**config.mk**
```make
export PLATFORM = asap7
export DESIGN_NAME = bus_arbiter
export DESIGN_NICKNAME = d
export VERILOG_FILES = /design/src/rtl/bus_arb_pkg.sv /design/src/rtl/rr_picker.sv /design/src/rtl/bus_arbiter.sv
export SDC_FILE = /design/constraint.sdc
export NUM_CORES = 1
export LEC_CHECK = 0
export BUFFER_PORTS_ARGS = -buffer_cell BUFx4_ASAP7_75t_R
export CAP_MARGIN = 20
export CORE_MARGIN = 1
export CORE_UTILIZATION = 30
export CORNER = WC
export DETAILED_ROUTE_END_ITERATION = 6
export GPL_TIMING_DRIVEN = 0
export PLACE_DENSITY = 0.51
export REMOVE_ABC_BUFFERS = 1
export SLEW_MARGIN = 20
export SYNTH_ARGS = -nofsm -noshare
export SYNTH_HDL_FRONTEND = slang
export SYNTH_SLANG_ARGS = --single-unit
```
**constraint.sdc**
```tcl
# times in ps, capacitances in fF
create_clock -name clk -period 445 [get_ports clk]
set_clock_uncertainty 20 [all_clocks]
set_input_delay 0 -clock clk [delete_from_list [all_inputs] [get_ports clk]]
set_output_delay 0 -clock clk [all_outputs]
set_load 2 [all_outputs]
```
**src/rtl/bus_arb_pkg.sv**
```systemverilog
// Shared types and constants for the round-robin tri-state bus arbiter.
package bus_arb_pkg;

   localparam int DEF_N_REQ    = 4;
   localparam int DEF_MAX_HOLD = 16;

   typedef enum logic [1:0] {
      IDLE  = 2'd0,
      GRANT = 2'd1,
      TURN  = 2'd2
   } arb_state_t;

   // Bits needed to hold values 0..value-1, never less than one bit.
   function automatic int clog2_width(input int value);
      int w;
      w = 0;
      while ((1 << w) < value) w++;
      return (w < 1) ? 1 : w;
   endfunction

endpackage

```
**src/rtl/rr_picker.sv**
```systemverilog
// Combinational round-robin picker: first requester after last_id, wrapping modulo N_REQ.
module rr_picker
   import bus_arb_pkg::*;
#(
   parameter  int N_REQ = DEF_N_REQ,
   localparam int ID_W  = clog2_width(N_REQ)
) (
   input  logic [N_REQ-1:0] req,
   input  logic [ID_W-1:0]  last_id,
   output logic             found,
   output logic [ID_W-1:0]  win_id
);

   logic [ID_W-1:0] idx;

   always_comb begin
      found  = 1'b0;
      win_id = '0;
      idx    = '0;
      // Offset 1 first, last_id itself last, so the previous owner has lowest priority.
      for (int i = 1; i <= N_REQ; i++) begin
         idx = ID_W'((int'(last_id) + i) % N_REQ);
         if (!found && req[idx]) begin
            found  = 1'b1;
            win_id = idx;
         end
      end
   end

endmodule

```
**src/rtl/bus_arbiter.sv**
```systemverilog
// Round-robin arbiter producing one-hot driver enables with a forced idle cycle between owners
// and a hold-time limit that force-releases a long-running owner.
module bus_arbiter
   import bus_arb_pkg::*;
#(
   parameter  int N_REQ    = DEF_N_REQ,
   parameter  int MAX_HOLD = DEF_MAX_HOLD,
   localparam int ID_W     = clog2_width(N_REQ),
   localparam int CNT_W    = clog2_width(MAX_HOLD + 1)
) (
   input  logic             clk,
   input  logic             rst_n,
   input  logic [N_REQ-1:0] req,
   output logic [N_REQ-1:0] drive_en,
   output logic [ID_W-1:0]  grant_id,
   output logic             bus_busy,
   output logic             timeout,
   output arb_state_t       fsm_state
);

   arb_state_t       state_q, state_d;
   logic [ID_W-1:0]  last_id_q, last_id_d;
   logic [CNT_W-1:0] hold_q, hold_d;
   logic [N_REQ-1:0] drive_d;
   logic [ID_W-1:0]  grant_d;
   logic             timeout_d;
   logic             found;
   logic [ID_W-1:0]  win_id;

   rr_picker #(.N_REQ(N_REQ)) u_picker (
      .req     (req),
      .last_id (last_id_q),
      .found   (found),
      .win_id  (win_id)
   );

   always_comb begin
      state_d   = state_q;
      last_id_d = last_id_q;
      hold_d    = hold_q;
      drive_d   = '0;
      grant_d   = grant_id;
      timeout_d = 1'b0;
      case (state_q)
         IDLE, TURN: begin
            // TURN keeps drive_en low for this cycle even when a new winner is chosen.
            if (found) begin
               state_d   = GRANT;
               drive_d   = N_REQ'(1) << win_id;
               grant_d   = win_id;
               hold_d    = CNT_W'(1);
               last_id_d = win_id;
            end else begin
               state_d = IDLE;
            end
         end
         GRANT: begin
            if (!req[grant_id]) begin
               state_d = TURN;
            end else if (hold_q == CNT_W'(MAX_HOLD)) begin
               state_d   = TURN;
               timeout_d = 1'b1;
            end else begin
               hold_d  = hold_q + CNT_W'(1);
               drive_d = drive_en;
            end
         end
         default: state_d = IDLE;
      endcase
   end

   always_ff @(posedge clk or negedge rst_n) begin
      if (!rst_n) begin
         state_q   <= IDLE;
         last_id_q <= ID_W'(N_REQ - 1);
         hold_q    <= '0;
         drive_en  <= '0;
         grant_id  <= '0;
         bus_busy  <= 1'b0;
         timeout   <= 1'b0;
      end else begin
         state_q   <= state_d;
         last_id_q <= last_id_d;
         hold_q    <= hold_d;
         drive_en  <= drive_d;
         grant_id  <= grant_d;
         bus_busy  <= |drive_d;
         timeout   <= timeout_d;
      end
   end

   assign fsm_state = state_q;

endmodule

```
# Yosys cells after proc, flatten, opt, wreduce, memory -nomap -nowiden
# Index checks and enable logic that the tools add are counted.
[classes] addsub=5 multipliers=0 div=0 order_cmp=5 eq_ne=7 n_shift=1 mux=33 bitwise_logic=0 reduce_logical=12
[op_table] op="less-than comparator 2 x 3 -> 1 bit (second input constant)" count=5
[op_table] op="two-way mux 5 bit" count=3
[op_table] op="two-way mux 1 bit" count=13
[op_table] op="two-way mux 2 bit" count=6
[op_table] op="two-way mux 4 bit" count=3
[op_table] op="binary-select mux 1 bit (select 2 bit)" count=5
[op_table] op="one-hot mux 5 bit (2 select lines)" count=1
[op_table] op="one-hot mux 4 bit (2 select lines)" count=1
[op_table] op="inequality test 2 bit (second input constant)" count=3
[op_table] op="adder 5 x 1 -> 5 bit (second input constant)" count=1
[op_table] op="== test 5 bit (second input constant)" count=1
[op_table] op="adder 2 x 1 -> 2 bit (second input constant)" count=2
[op_table] op="adder 2 bit (second input constant)" count=2
[op_table] op="one-hot mux 2 bit (2 select lines)" count=1
[op_table] op="AND reduction 4 bit" count=1
[op_table] op="OR reduction 4 bit" count=1
[op_table] op="left shift 1 x 2 -> 4 bit (first input constant)" count=1
[op_table] op="logical AND 1 bit" count=3
[op_table] op="logical NOT 1 bit" count=3
[op_table] op="inequality test 3 bit (second input constant)" count=1
[op_table] op="== test 2 x 1 -> 1 bit (second input constant)" count=1
[op_table] op="== test 2 bit (second input constant)" count=1
[op_table] op="logical NOT 2 bit" count=1
[op_table] op="AND reduction 2 bit" count=1
[op_table] op="2 further kinds" count=2
[word_totals] regBits=17 latch_bits=0 ram_bits=0 mem_bits_ro=0 inputBits=6 output_inout_bits=10 memories=0

# Logic depth before layout (Yosys ltp)
# Gate-level depths: netlist of the first run.
[logic_depth] ltp_word=17 ltp_mapped=7

# Modules after synthesis
# A second synthesis of the first run with hierarchy kept.
[unflattened] cells_unflattened=108 hier_area_um2=14.638
[by_module_without_submodules] module="bus_arbiter" instances=1 cells_per_inst=92 area_per_inst_um2=13.297 seq_area_each_um2=6.444
[by_module_without_submodules] module="rr_picker" instances=1 cells_per_inst=16 area_per_inst_um2=1.341 seq_area_each_um2=0.000

# Least setup slack after synthesis of the first run
# No wires, ideal clock.
[synth_timing] path_type="register to register" startpoint="reg grant_id[1]" endpoint="reg hold_q[1]" setup_ps=35.4 t_arrival_ps=335.9 required_time_ps=389.6 path_slack_ps=53.7 path_stages_with_launch=6 path_buffers=0 period_less_slack_ps=391.3 path_cell_list="DFFASRHQNx1 > AND2x2 > AO21x1 > AOI22x1 > OA21x2 > AO221x2"
[synth_between] elab_chain_cells=4
[synth_rtl] element="start: declaration" line="bus_arbiter.sv:15" rtl="output logic [ID_W-1:0] grant_id,"
[synth_rtl] element="start signal: assignment" line="bus_arbiter.sv:86" rtl="grant_id <= grant_d;"
[synth_rtl] element="binary-select mux 1 bit (select 2 bit)" line="bus_arbiter.sv:58" rtl="if (!req[grant_id]) begin"
[synth_rtl] element="two-way mux 1 bit (implied by the code)" line="bus_arbiter.sv:58"
[synth_rtl] element="inequality test 2 bit (no source line)"
[synth_rtl] element="AND reduction 4 bit (no source line)"
[synth_rtl] element="end signal: assignment" line="bus_arbiter.sv:84" rtl="hold_q <= hold_d;"
[synth_rtl] element="end: declaration" line="bus_arbiter.sv:23" rtl="logic [CNT_W-1:0] hold_q, hold_d;"
# No other way between the ends. The select of a mux whose other input is x is not followed.
# A chain may end at the register's enable or synchronous reset.

# Worst setup path in the final report of the first run
# Ends and elaborated chain as after synthesis.

==> flow_summary.json, run 1 <==
{
  "tritoncts": "built",
  "cts_setup_buffers": 0,
  "synth_cell_types": 30,
  "fin_ws_ps": 34.4,
  "path_class": "reg -> reg",
  "cp_slowest_cell": "DFFASRHQNx1",
  "grt_max_degree": 18,
  "slew_headroom": 0.611,
  "status": "complete, no violations",
  "final_nets": 147,
  "power_density_mw_per_mm2": 9750,
  "num_antenna_cells": 0,
  "crit_fanout": 7,
  "setup-violations-final": 0,
  "num_vias": 1034,
  "drtPass1Iterations": 2,
  "worst_setup_path_end_kind": "flop",
  "gp_congestion": 0.475,
  "cts_sinks": 17,
  "multi_input_area_um2": 6.55,
  "reg2reg_from": "grant_id[1]",
  "synth_top_area_cell": "DFFASRHQNx1",
  "async_flop_share": 1.00,
  "layout-drive-gt1-share": 0.350,
  "start_util": 0.311,
  "io_pins": 16,
  "grt_usage": 0.0456,
  "worst_pin_slew_ps": 125,
  "timing.fmax_mhz": 2440,
  "clock_latency_ps": 69,
  "p_leak_nw": 173,
  "min_path_type": "in -> reg",
  "cap_viol_max_count": 0,
  "ys_warn_count": 1,
  "synth_top_area_frac": 0.448,
  "synth_top_cells_by_count": "17 x DFFASRHQNx1, 17 x INVx1, 7 x AND2x2, 7 x AND3x1",
  "ys_top_cells_by_area": "DFFASRHQNx1 45%, INVx1 5.2%, AND2x2 4.3%, AND3x1 4.3%, AO31x2 3.2%",
  "cp.buffers_inverters": 0,
  "synth_seq_cells": 17,
  "clkTransAtPathRegs_ps": 53,
  "peakVddDrop_mv": 1.42,
  "synth_area_per_cell_um2": 0.141,
  "die-area_um2": 79.7,
  "tns_ps": 0,
  "syn_inst": 102,
  "finalCritPeriodShare": 0.923,
  "synth_ff_type": "DFFASRHQNx1",
  "rows": 25,
  "maxSlewViolCount": 0,
  "htree_levels": 1,
  "io_buffer_count": 15,
  "clk_path_buf_depth": 2,
  "cp-start-kind": "flop",
  "wire_per_inst_um": 1.42,
  "grt_pass1_wl_um": 447,
  "overflow": 0,
  "dp_hpwl_um": 212,
  "finalCriticalPeriod_ps": 411,
  "cp_cell_sequence": "AND2x2, AO21x1, AOI22x1, OA21x2, AO221x2",
  "slowest_delay_ps": 121,
  "drtIter0Drc": 13,
  "die_h_um": 8.93,
  "via_per_inst": 5.44,
  "final-seq-area_um2": 6.44,
  "grt_pass1_vias": 1010,
  "antenna_left": 0,
  "crit_path_start": "grant_id[1]",
  "grt_setup_unrepaired": "false",
  "numCtsBuffers": 3,
  "core_um2": 46.3,
  "drc_errors": 0,
  "yosysSeqAreaShare": 0.448,
  "cts-root-buf": "BUFx2",
  "cp_top_family": "compound AO/OA/AOI/OAI gates",
  "drt-total-wl_um": 269,
  "required_ps": 469,
  "hold_viol_final": 0,
  "fillers": 239,
  "holdCritStartpoint": "req[1]",
  "arrival_ps": 435,
  "area_delta_synth_final_pct": 29.5,
  "die_x_um": 8.93,
  "syn-cell-area_um2": 14.4,
  "dp_slack_ps": 33.5
}
## layer usage
metal | wire length (um) | vias up | global-route usage
M6 | 0 | 0 | 0
M4 | 15 | 14 | 0.0142
M7 | 0 | - | 0
M1 | - | 403 | -
M5 | 8 | 0 | 0.0181
M3 | 144 | 43 | 0.0986
M2 | 100 | 574 | 0.0897
## layout make-up
cell class / count / area share
clock buffer: 4 / 0.0227
inverter: 21 / 0.0524
multi-input combinational: 59 / 0.351
sequential: 17 / 0.346
tap: 50 / 0.0782
tie: 17 / 0.0399
timing repair buffer: 22 / 0.110
## where the power goes
group	internal [mW]	total [mW]	leakage (nW)	switching [mW]
Combinational	0.0450	0.0923	129	0.0471
Sequential	0.0496	0.0649	37.2	0.0153
Clock	0.0128	0.0246	7.07	0.0118
Total	0.107	0.182	173	0.0742
## worst reg2reg max path: stages (launching register included)
cell,delay [ps]
DFFASRHQNx1,121
AND2x2,45
AO21x1,38
AOI22x1,58
OA21x2,60
AO221x2,47
## flip-flops by register name (all words and copies together), names as in the netlist
signal     cells
fsm_state      2
hold_q         5
bus_busy       1
grant_id       2
last_id_q      2
drive_en       4
timeout        1
## path summary, 6_finish.rpt
| kind | endpoint | slack (ps) | cells past startpoint |
|---|---|---|---|
| hold reg to reg | grant_id[0] | 72 | 1 |
| hold / removal | drive_en[2] | 3 | 5 |
| max in group asynchronous | last_id_q[0] | 312 | 5 |
| setup / recovery | hold_q[1] | 34 | 5 |
| setup reg to reg | hold_q[1] | 34 | 5 |
| min in group asynchronous | hold_q[3] | 16 | 5 |
## cell usage in the layout (no fill, tap or decap), types with 2 or more instances in the layout
cell and count:
AND2x2 7, AND3x1 7, AO21x1 5, AO31x2 2
AO32x1 2, AOI21x1 4, BUFx2 10, BUFx4 15
DFFASRHQNx1 17, INVx1 17, INVx2 4, NAND2x1 5
OA21x2 3, OAI21x1 3, OAI22x1 2, OR2x2 2
OR3x1 3, OR4x1 3, TIEHIx1 17
## what timing repair did
action,CTS,global route
hold buffers,7,0
endpoints found under the hold margin,22,0
resized for setup,0,0
## cell families (layout without fill, tap and decap cells)
group / after synthesis / after routing / share of synthesized area
simple gates: 31 / 31 / 0.199
compound gates: 28 / 28 / 0.256
flops: 17 / 17 / 0.448
buf+inv: 25 / 47 / 0.0942
other cells: 1 / 17 / 0.00304
## through the flow
stage	hold WS [ps]	power (mW)	cells	instance area (um2)	util
finish	3.31	0.182	190	18.6	0.403
global route	2.04	0.190	190	18.6	0.403
CTS	1.99	0.184	190	18.6	0.403
detailed placement	-2.59	0.159	179	17.7	0.382
global placement	-2.42	0.157	179	17.7	0.382
floorplan	-62.8	0.132	114	14.7	-
No activity file was read; power rests on OpenSTA's default activity.
==> inputs of run 2 (changes only) <==
Settings changed: CORE_UTILIZATION 30 to 58, CTS_BUF_LIST set to BUFx4_ASAP7_75t_R, PLACE_DENSITY 0.51 to 0.84, TNS_END_PERCENT set to 5.
==> run 2 against run 1 <==
Compared with the run above:
- sequential share of layout area up 1.0 points
- largest cell class unchanged
- hold slack better by 0.63 ps
- wire length down 11%
- total power down 1.9%
- sequential power about the same
- sequential cell count unchanged
- global-route usage up 1.9 points
- die area down 39%
- non-clock buffer count down 1
- combinational power about the same
- setup slack worse by 2.3 ps
- core utilization up 36 points
- largest power group unchanged
==> flow_summary.json, run 2 (synthesized netlist as in run 1, its figures left out) <==
{
  "min_to": "hold_q[4]",
  "p_leak_nw": 171,
  "min_path_type": "in -> reg",
  "antenna_left": 0,
  "cp_cell_sequence": "AND2x2, AO21x1, AOI22x1, OA21x2, AO221x2",
  "die_x_um": 6.98,
  "tns_ps": 0,
  "clock_latency_ps": 72,
  "r2r_end": "hold_q[1]",
  "peakVddDrop_mv": 4.64,
  "holdCritStartpoint": "req[0]",
  "layout_commonest_cell": "BUFx4",
  "grt_max_degree": 18,
  "overflow": 0,
  "finalCritPeriodShare": 0.928,
  "slowest_delay_ps": 117,
  "grt_setup_unrepaired": "false",
  "required_ps": 470,
  "num_antenna_cells": 0,
  "grt_pass1_wl_um": 413,
  "crit_fanout": 7,
  "cts-root-buf": "BUFx4",
  "m4_length_um": 14,
  "layout_common_cells": "18 x BUFx4, 17 x INVx1, 17 x DFFASRHQNx1, 17 x TIEHIx1",
  "cp_slowest_cell": "DFFASRHQNx1",
  "setup-violations-final": 0,
  "dp_slack_ps": 33.9,
  "clkTransAtPathRegs_ps": 30,
  "timing.fmax_mhz": 2420,
  "drc_errors": 0,
  "die_h_um": 6.98,
  "area_delta_synth_final_pct": 25.7,
  "grt_usage": 0.0646,
  "die-area_um2": 48.7,
  "gp_congestion": 0.489,
  "cap_viol_max_count": 0,
  "cts_sinks": 17,
  "cp-start-kind": "flop",
  "start_util": 0.603,
  "maxSlewViolCount": 0,
  "fillers": 123,
  "cp_top_family": "compound AO/OA/AOI/OAI gates",
  "critical_path_depth": 5,
  "htree_levels": 1,
  "place_inst": 165,
  "io_buffer_count": 15,
  "top_regs": "hold_q (5), drive_en (4)",
  "grt_pass1_vias": 1013,
  "wire_per_inst_um": 1.37,
  "io_pins": 16,
  "path_class": "reg -> reg",
  "final_nets": 146,
  "rows": 18,
  "slew_headroom": 0.626,
  "hold_viol_final": 0,
  "largest_reg_flops": 5,
  "finalCriticalPeriod_ps": 413,
  "layout-drive-gt1-share": 0.345,
  "wl_m3_um": 133,
  "reg2reg_from": "grant_id[1]",
  "via_per_inst": 5.89,
  "worst_setup_path_end_kind": "flop",
  "arrival_ps": 438,
  "status": "complete, no violations",
  "worst_pin_slew_ps": 120,
  "numCtsBuffers": 3,
  "cp.buffers_inverters": 0,
  "reg2reg_slack_ps": 32,
  "power_density_mw_per_mm2": 9850,
  "largest_register": "hold_q",
  "fin_ws_ps": 32.1,
  "hold_path_depth": 4,
  "drtIter0Drc": 1,
  "core_um2": 23.9,
  "drtPass1Iterations": 3,
  "num_vias": 1031,
  "fin_cells": 175,
  "cts-resized-gates": 0,
  "m2_length_um": 79,
  "drt-total-wl_um": 239,
  "r2r_cells": 5,
  "clk_path_buf_depth": 2,
  "tritoncts": "built",
  "dp_hpwl_um": 189
}
## run 2: cell count changes in the layout (fill, tap and decap cells not counted)
| cell | before | now |
|---|---|---|
| BUFx2 | 10 | 6 |
| BUFx10 | 1 | 0 |
| BUFx4 | 15 | 18 |
| INVx2 | 4 | 5 |
## run 2: worst max-delay path by stage
| stage | startpoint | end |
|---|---|---|
| final | grant_id[1] | hold_q[1] |
| after CTS | grant_id[1] | hold_q[1] |
| after floorplan | grant_id[1] | hold_q[1] |
| after detailed placement | grant_id[1] | hold_q[1] |
| after global routing | grant_id[1] | hold_q[1] |
| after global placement | grant_id[1] | hold_q[1] |
## run 2: repair_timing
item,4_1_cts,5_1_grt
setup buffers,0,0
endpoints found under the hold margin,21,0
hold buffers,6,0
## run 2: worst register-to-register path, stage by stage (launching register included)
cell and delay, ps:
DFFASRHQNx1 117, AND2x2 46, AO21x1 38, AOI22x1 59
OA21x2 59, AO221x2 47
## run 2: per-layer routing
layer | GRT usage | part of all wire
M3 | 0.141 | 0.56
M2 | 0.127 | 0.33
M4 | 0.0170 | 0.059
M6 | 0 | 0
M5 | 0.0287 | 0.050
M7 | 0 | 0
## run 2: layout make-up
cell class | instances | area, um2 | area share
clock buffer | 3 | 0.306 | 0.0169
tap | 36 | 1.05 | 0.0580
sequential | 17 | 6.44 | 0.356
timing repair buffer | 21 | 1.97 | 0.109
clock inverter | 1 | 0.0583 | 0.00322
inverter | 21 | 0.977 | 0.0540
multi-input combinational | 59 | 6.55 | 0.362
tie | 17 | 0.744 | 0.0411
## run 2: per-stage QoR
step / total power [mW] / utilization / hold slack (ps) / area [um2]
final: 0.178 / 0.758 / 3.93 / 18.1
after CTS: 0.179 / 0.758 / 2.10 / 18.1
after floorplan: 0.132 / - / -62.8 / 14.7
after global placement: 0.156 / 0.724 / -4.75 / 17.3
after global routing: 0.185 / 0.758 / 4.72 / 18.1
after detailed placement: 0.158 / 0.724 / -4.35 / 17.3
## run 2: where the power goes
part / switching [mW] / total (mW) / internal (mW)
clock network: 0.0109 / 0.0209 / 0.00997
logic: 0.0470 / 0.0922 / 0.0450
registers: 0.0153 / 0.0651 / 0.0498
total: 0.0733 / 0.178 / 0.105
==> inputs of run 3 (changes only) <==
Settings changed: CORE_UTILIZATION 58 to 50, PLACE_DENSITY 0.84 to 0.73.
==> run 3 against run 2 <==
Compared with the run above:
- sequential power barely moved
- combinational power barely moved
- global-route usage fell by 0.55 points
- critical path type unchanged
- via count fell by 1.2%
- highest routed layer unchanged
- critical path depth did not move
- final area rose by 1.3%
==> flow_summary.json, run 3 (synthesized netlist as in run 1, its figures left out) <==
{
  "reg2reg_from": "grant_id[1]",
  "cts_sinks": 17,
  "cts-root-buf": "BUFx4",
  "wire_per_inst_um": 1.31,
  "die-area_um2": 54.2,
  "hold_viol_final": 0,
  "drc_errors": 0,
  "num_antenna_cells": 0,
  "via_per_inst": 5.69,
  "highest_layer": "M5",
  "clk_path_buf_depth": 2,
  "crit_fanout": 7,
  "whs_ps": 2.66,
  "layout_common_cells": "18 x BUFx4, 17 x INVx1, 17 x DFFASRHQNx1, 17 x TIEHIx1, 8 x BUFx2",
  "num_vias": 1019,
  "layout_commonest_cell": "BUFx4",
  "rows": 19,
  "m2_length_um": 95,
  "largest_reg_flops": 5,
  "holdCritStartpoint": "req[0]",
  "arrival_ps": 438,
  "core_um2": 27.1,
  "fillers": 147,
  "layout-drive-gt1-share": 0.355,
  "place_area_um2": 17.4,
  "grt_pass1_wl_um": 409,
  "cp_slowest_cell": "DFFASRHQNx1",
  "min_path_type": "in -> reg",
  "fin_ws_ps": 32.9,
  "grt_usage": 0.0591,
  "post-route-util": 0.675,
  "maxSlewViolCount": 0,
  "overflow": 0,
  "htree_levels": 1,
  "p_leak_nw": 174,
  "cp-start-kind": "flop",
  "io_buffer_count": 15,
  "ctsHoldBuffers": 8,
  "numCtsBuffers": 3,
  "power_density_mw_per_mm2": 9800,
  "design_area_um2": 18.3,
  "final_nets": 148,
  "drt-total-wl_um": 234,
  "worst_pin_slew_ps": 117,
  "clkTransAtPathRegs_ps": 32,
  "tritoncts": "built",
  "grt_pass1_vias": 1010,
  "grt_setup_unrepaired": "false",
  "slowest_delay_ps": 117,
  "peakVddDrop_mv": 6.26,
  "cp_cell_sequence": "AND2x2, AO21x1, AOI22x1, OA21x2, AO221x2",
  "path_class": "reg -> reg",
  "finalCriticalPeriod_ps": 412,
  "tns_ps": 0,
  "required_ps": 471,
  "status": "complete, no violations",
  "die_x_um": 7.36,
  "cts_setup_buffers": 0,
  "drtIter0Drc": 28,
  "dp_hpwl_um": 190,
  "antenna_left": 0,
  "area_delta_synth_final_pct": 27.4,
  "timing.fmax_mhz": 2430,
  "final-seq-area_um2": 6.44,
  "top_regs": "hold_q (5), drive_en (4)",
  "gp_congestion": 0.482,
  "cts-resized-gates": 0,
  "wl_m3_um": 114,
  "start_util": 0.530,
  "largest_register": "hold_q",
  "setup-violations-final": 0,
  "clock_latency_ps": 73,
  "slew_headroom": 0.635,
  "m4_length_um": 18,
  "drtPass1Iterations": 2,
  "crit_path_start": "grant_id[1]",
  "cap_viol_max_count": 0,
  "finalCritPeriodShare": 0.926,
  "grt_max_degree": 18,
  "io_pins": 16,
  "die_h_um": 7.36,
  "dp_slack_ps": 36.3,
  "multi_input_area_um2": 6.55,
  "worst_setup_path_end_kind": "flop"
}
-- run 3: cell types whose count changed in the layout (fill, tap and decap cells not counted) --
cell	previous run	this run
BUFx2	6	8
INVx2	5	4
INVx4	0	1
-- run 3: through the flow --
stage / instances / power [mW]
after floorplan: 114 / 0.132
after global placement: 167 / 0.156
after detailed placement: 167 / 0.158
after CTS: 179 / 0.180
after global routing: 179 / 0.187
final: 179 / 0.180
-- run 3: layout make-up --
cell class                      count  share of cell area
Tap cell                           38              0.0605
Clock buffer                        3              0.0167
Inverter                           21              0.0533
Timing Repair Buffer               23               0.115
Sequential cell                    17               0.352
Multi-Input combinational cell     59               0.357
Clock inverter                      1             0.00477
Tie cell                           17              0.0406
-- run 3: power by group --
part / switching, mW / internal, mW
clock: 0.0119 / 0.0104
combinational: 0.0471 / 0.0451
sequential: 0.0151 / 0.0498
-- run 3: critical path, delay by kind of cell, from the launching register on --
family | cells | cell delay [ps]
flip-flops | 1 | 117
AND/OR/NAND/NOR | 1 | 45
AO/OA/AOI/OAI | 4 | 203
-- run 3: worst paths after layout --
check / cells after the start / end / slack (ps)
max reg2reg: 5 / hold_q[1] / 33
max: 5 / hold_q[1] / 33
max in group asynchronous: 5 / last_id_q[0] / 322
min: 4 / hold_q[2] / 3
min in group asynchronous: 5 / bus_busy / 15
min reg2reg: 1 / drive_en[3] / 73
-- run 3: metal layers --
| layer | vias up | track usage |
|---|---|---|
| M1 | 405 | - |
| M2 | 558 | 0.134 |
| M3 | 45 | 0.120 |
| M4 | 11 | 0.0209 |
| M5 | 0 | 0.0132 |
| M6 | 0 | 0 |
| M7 | - | 0 |
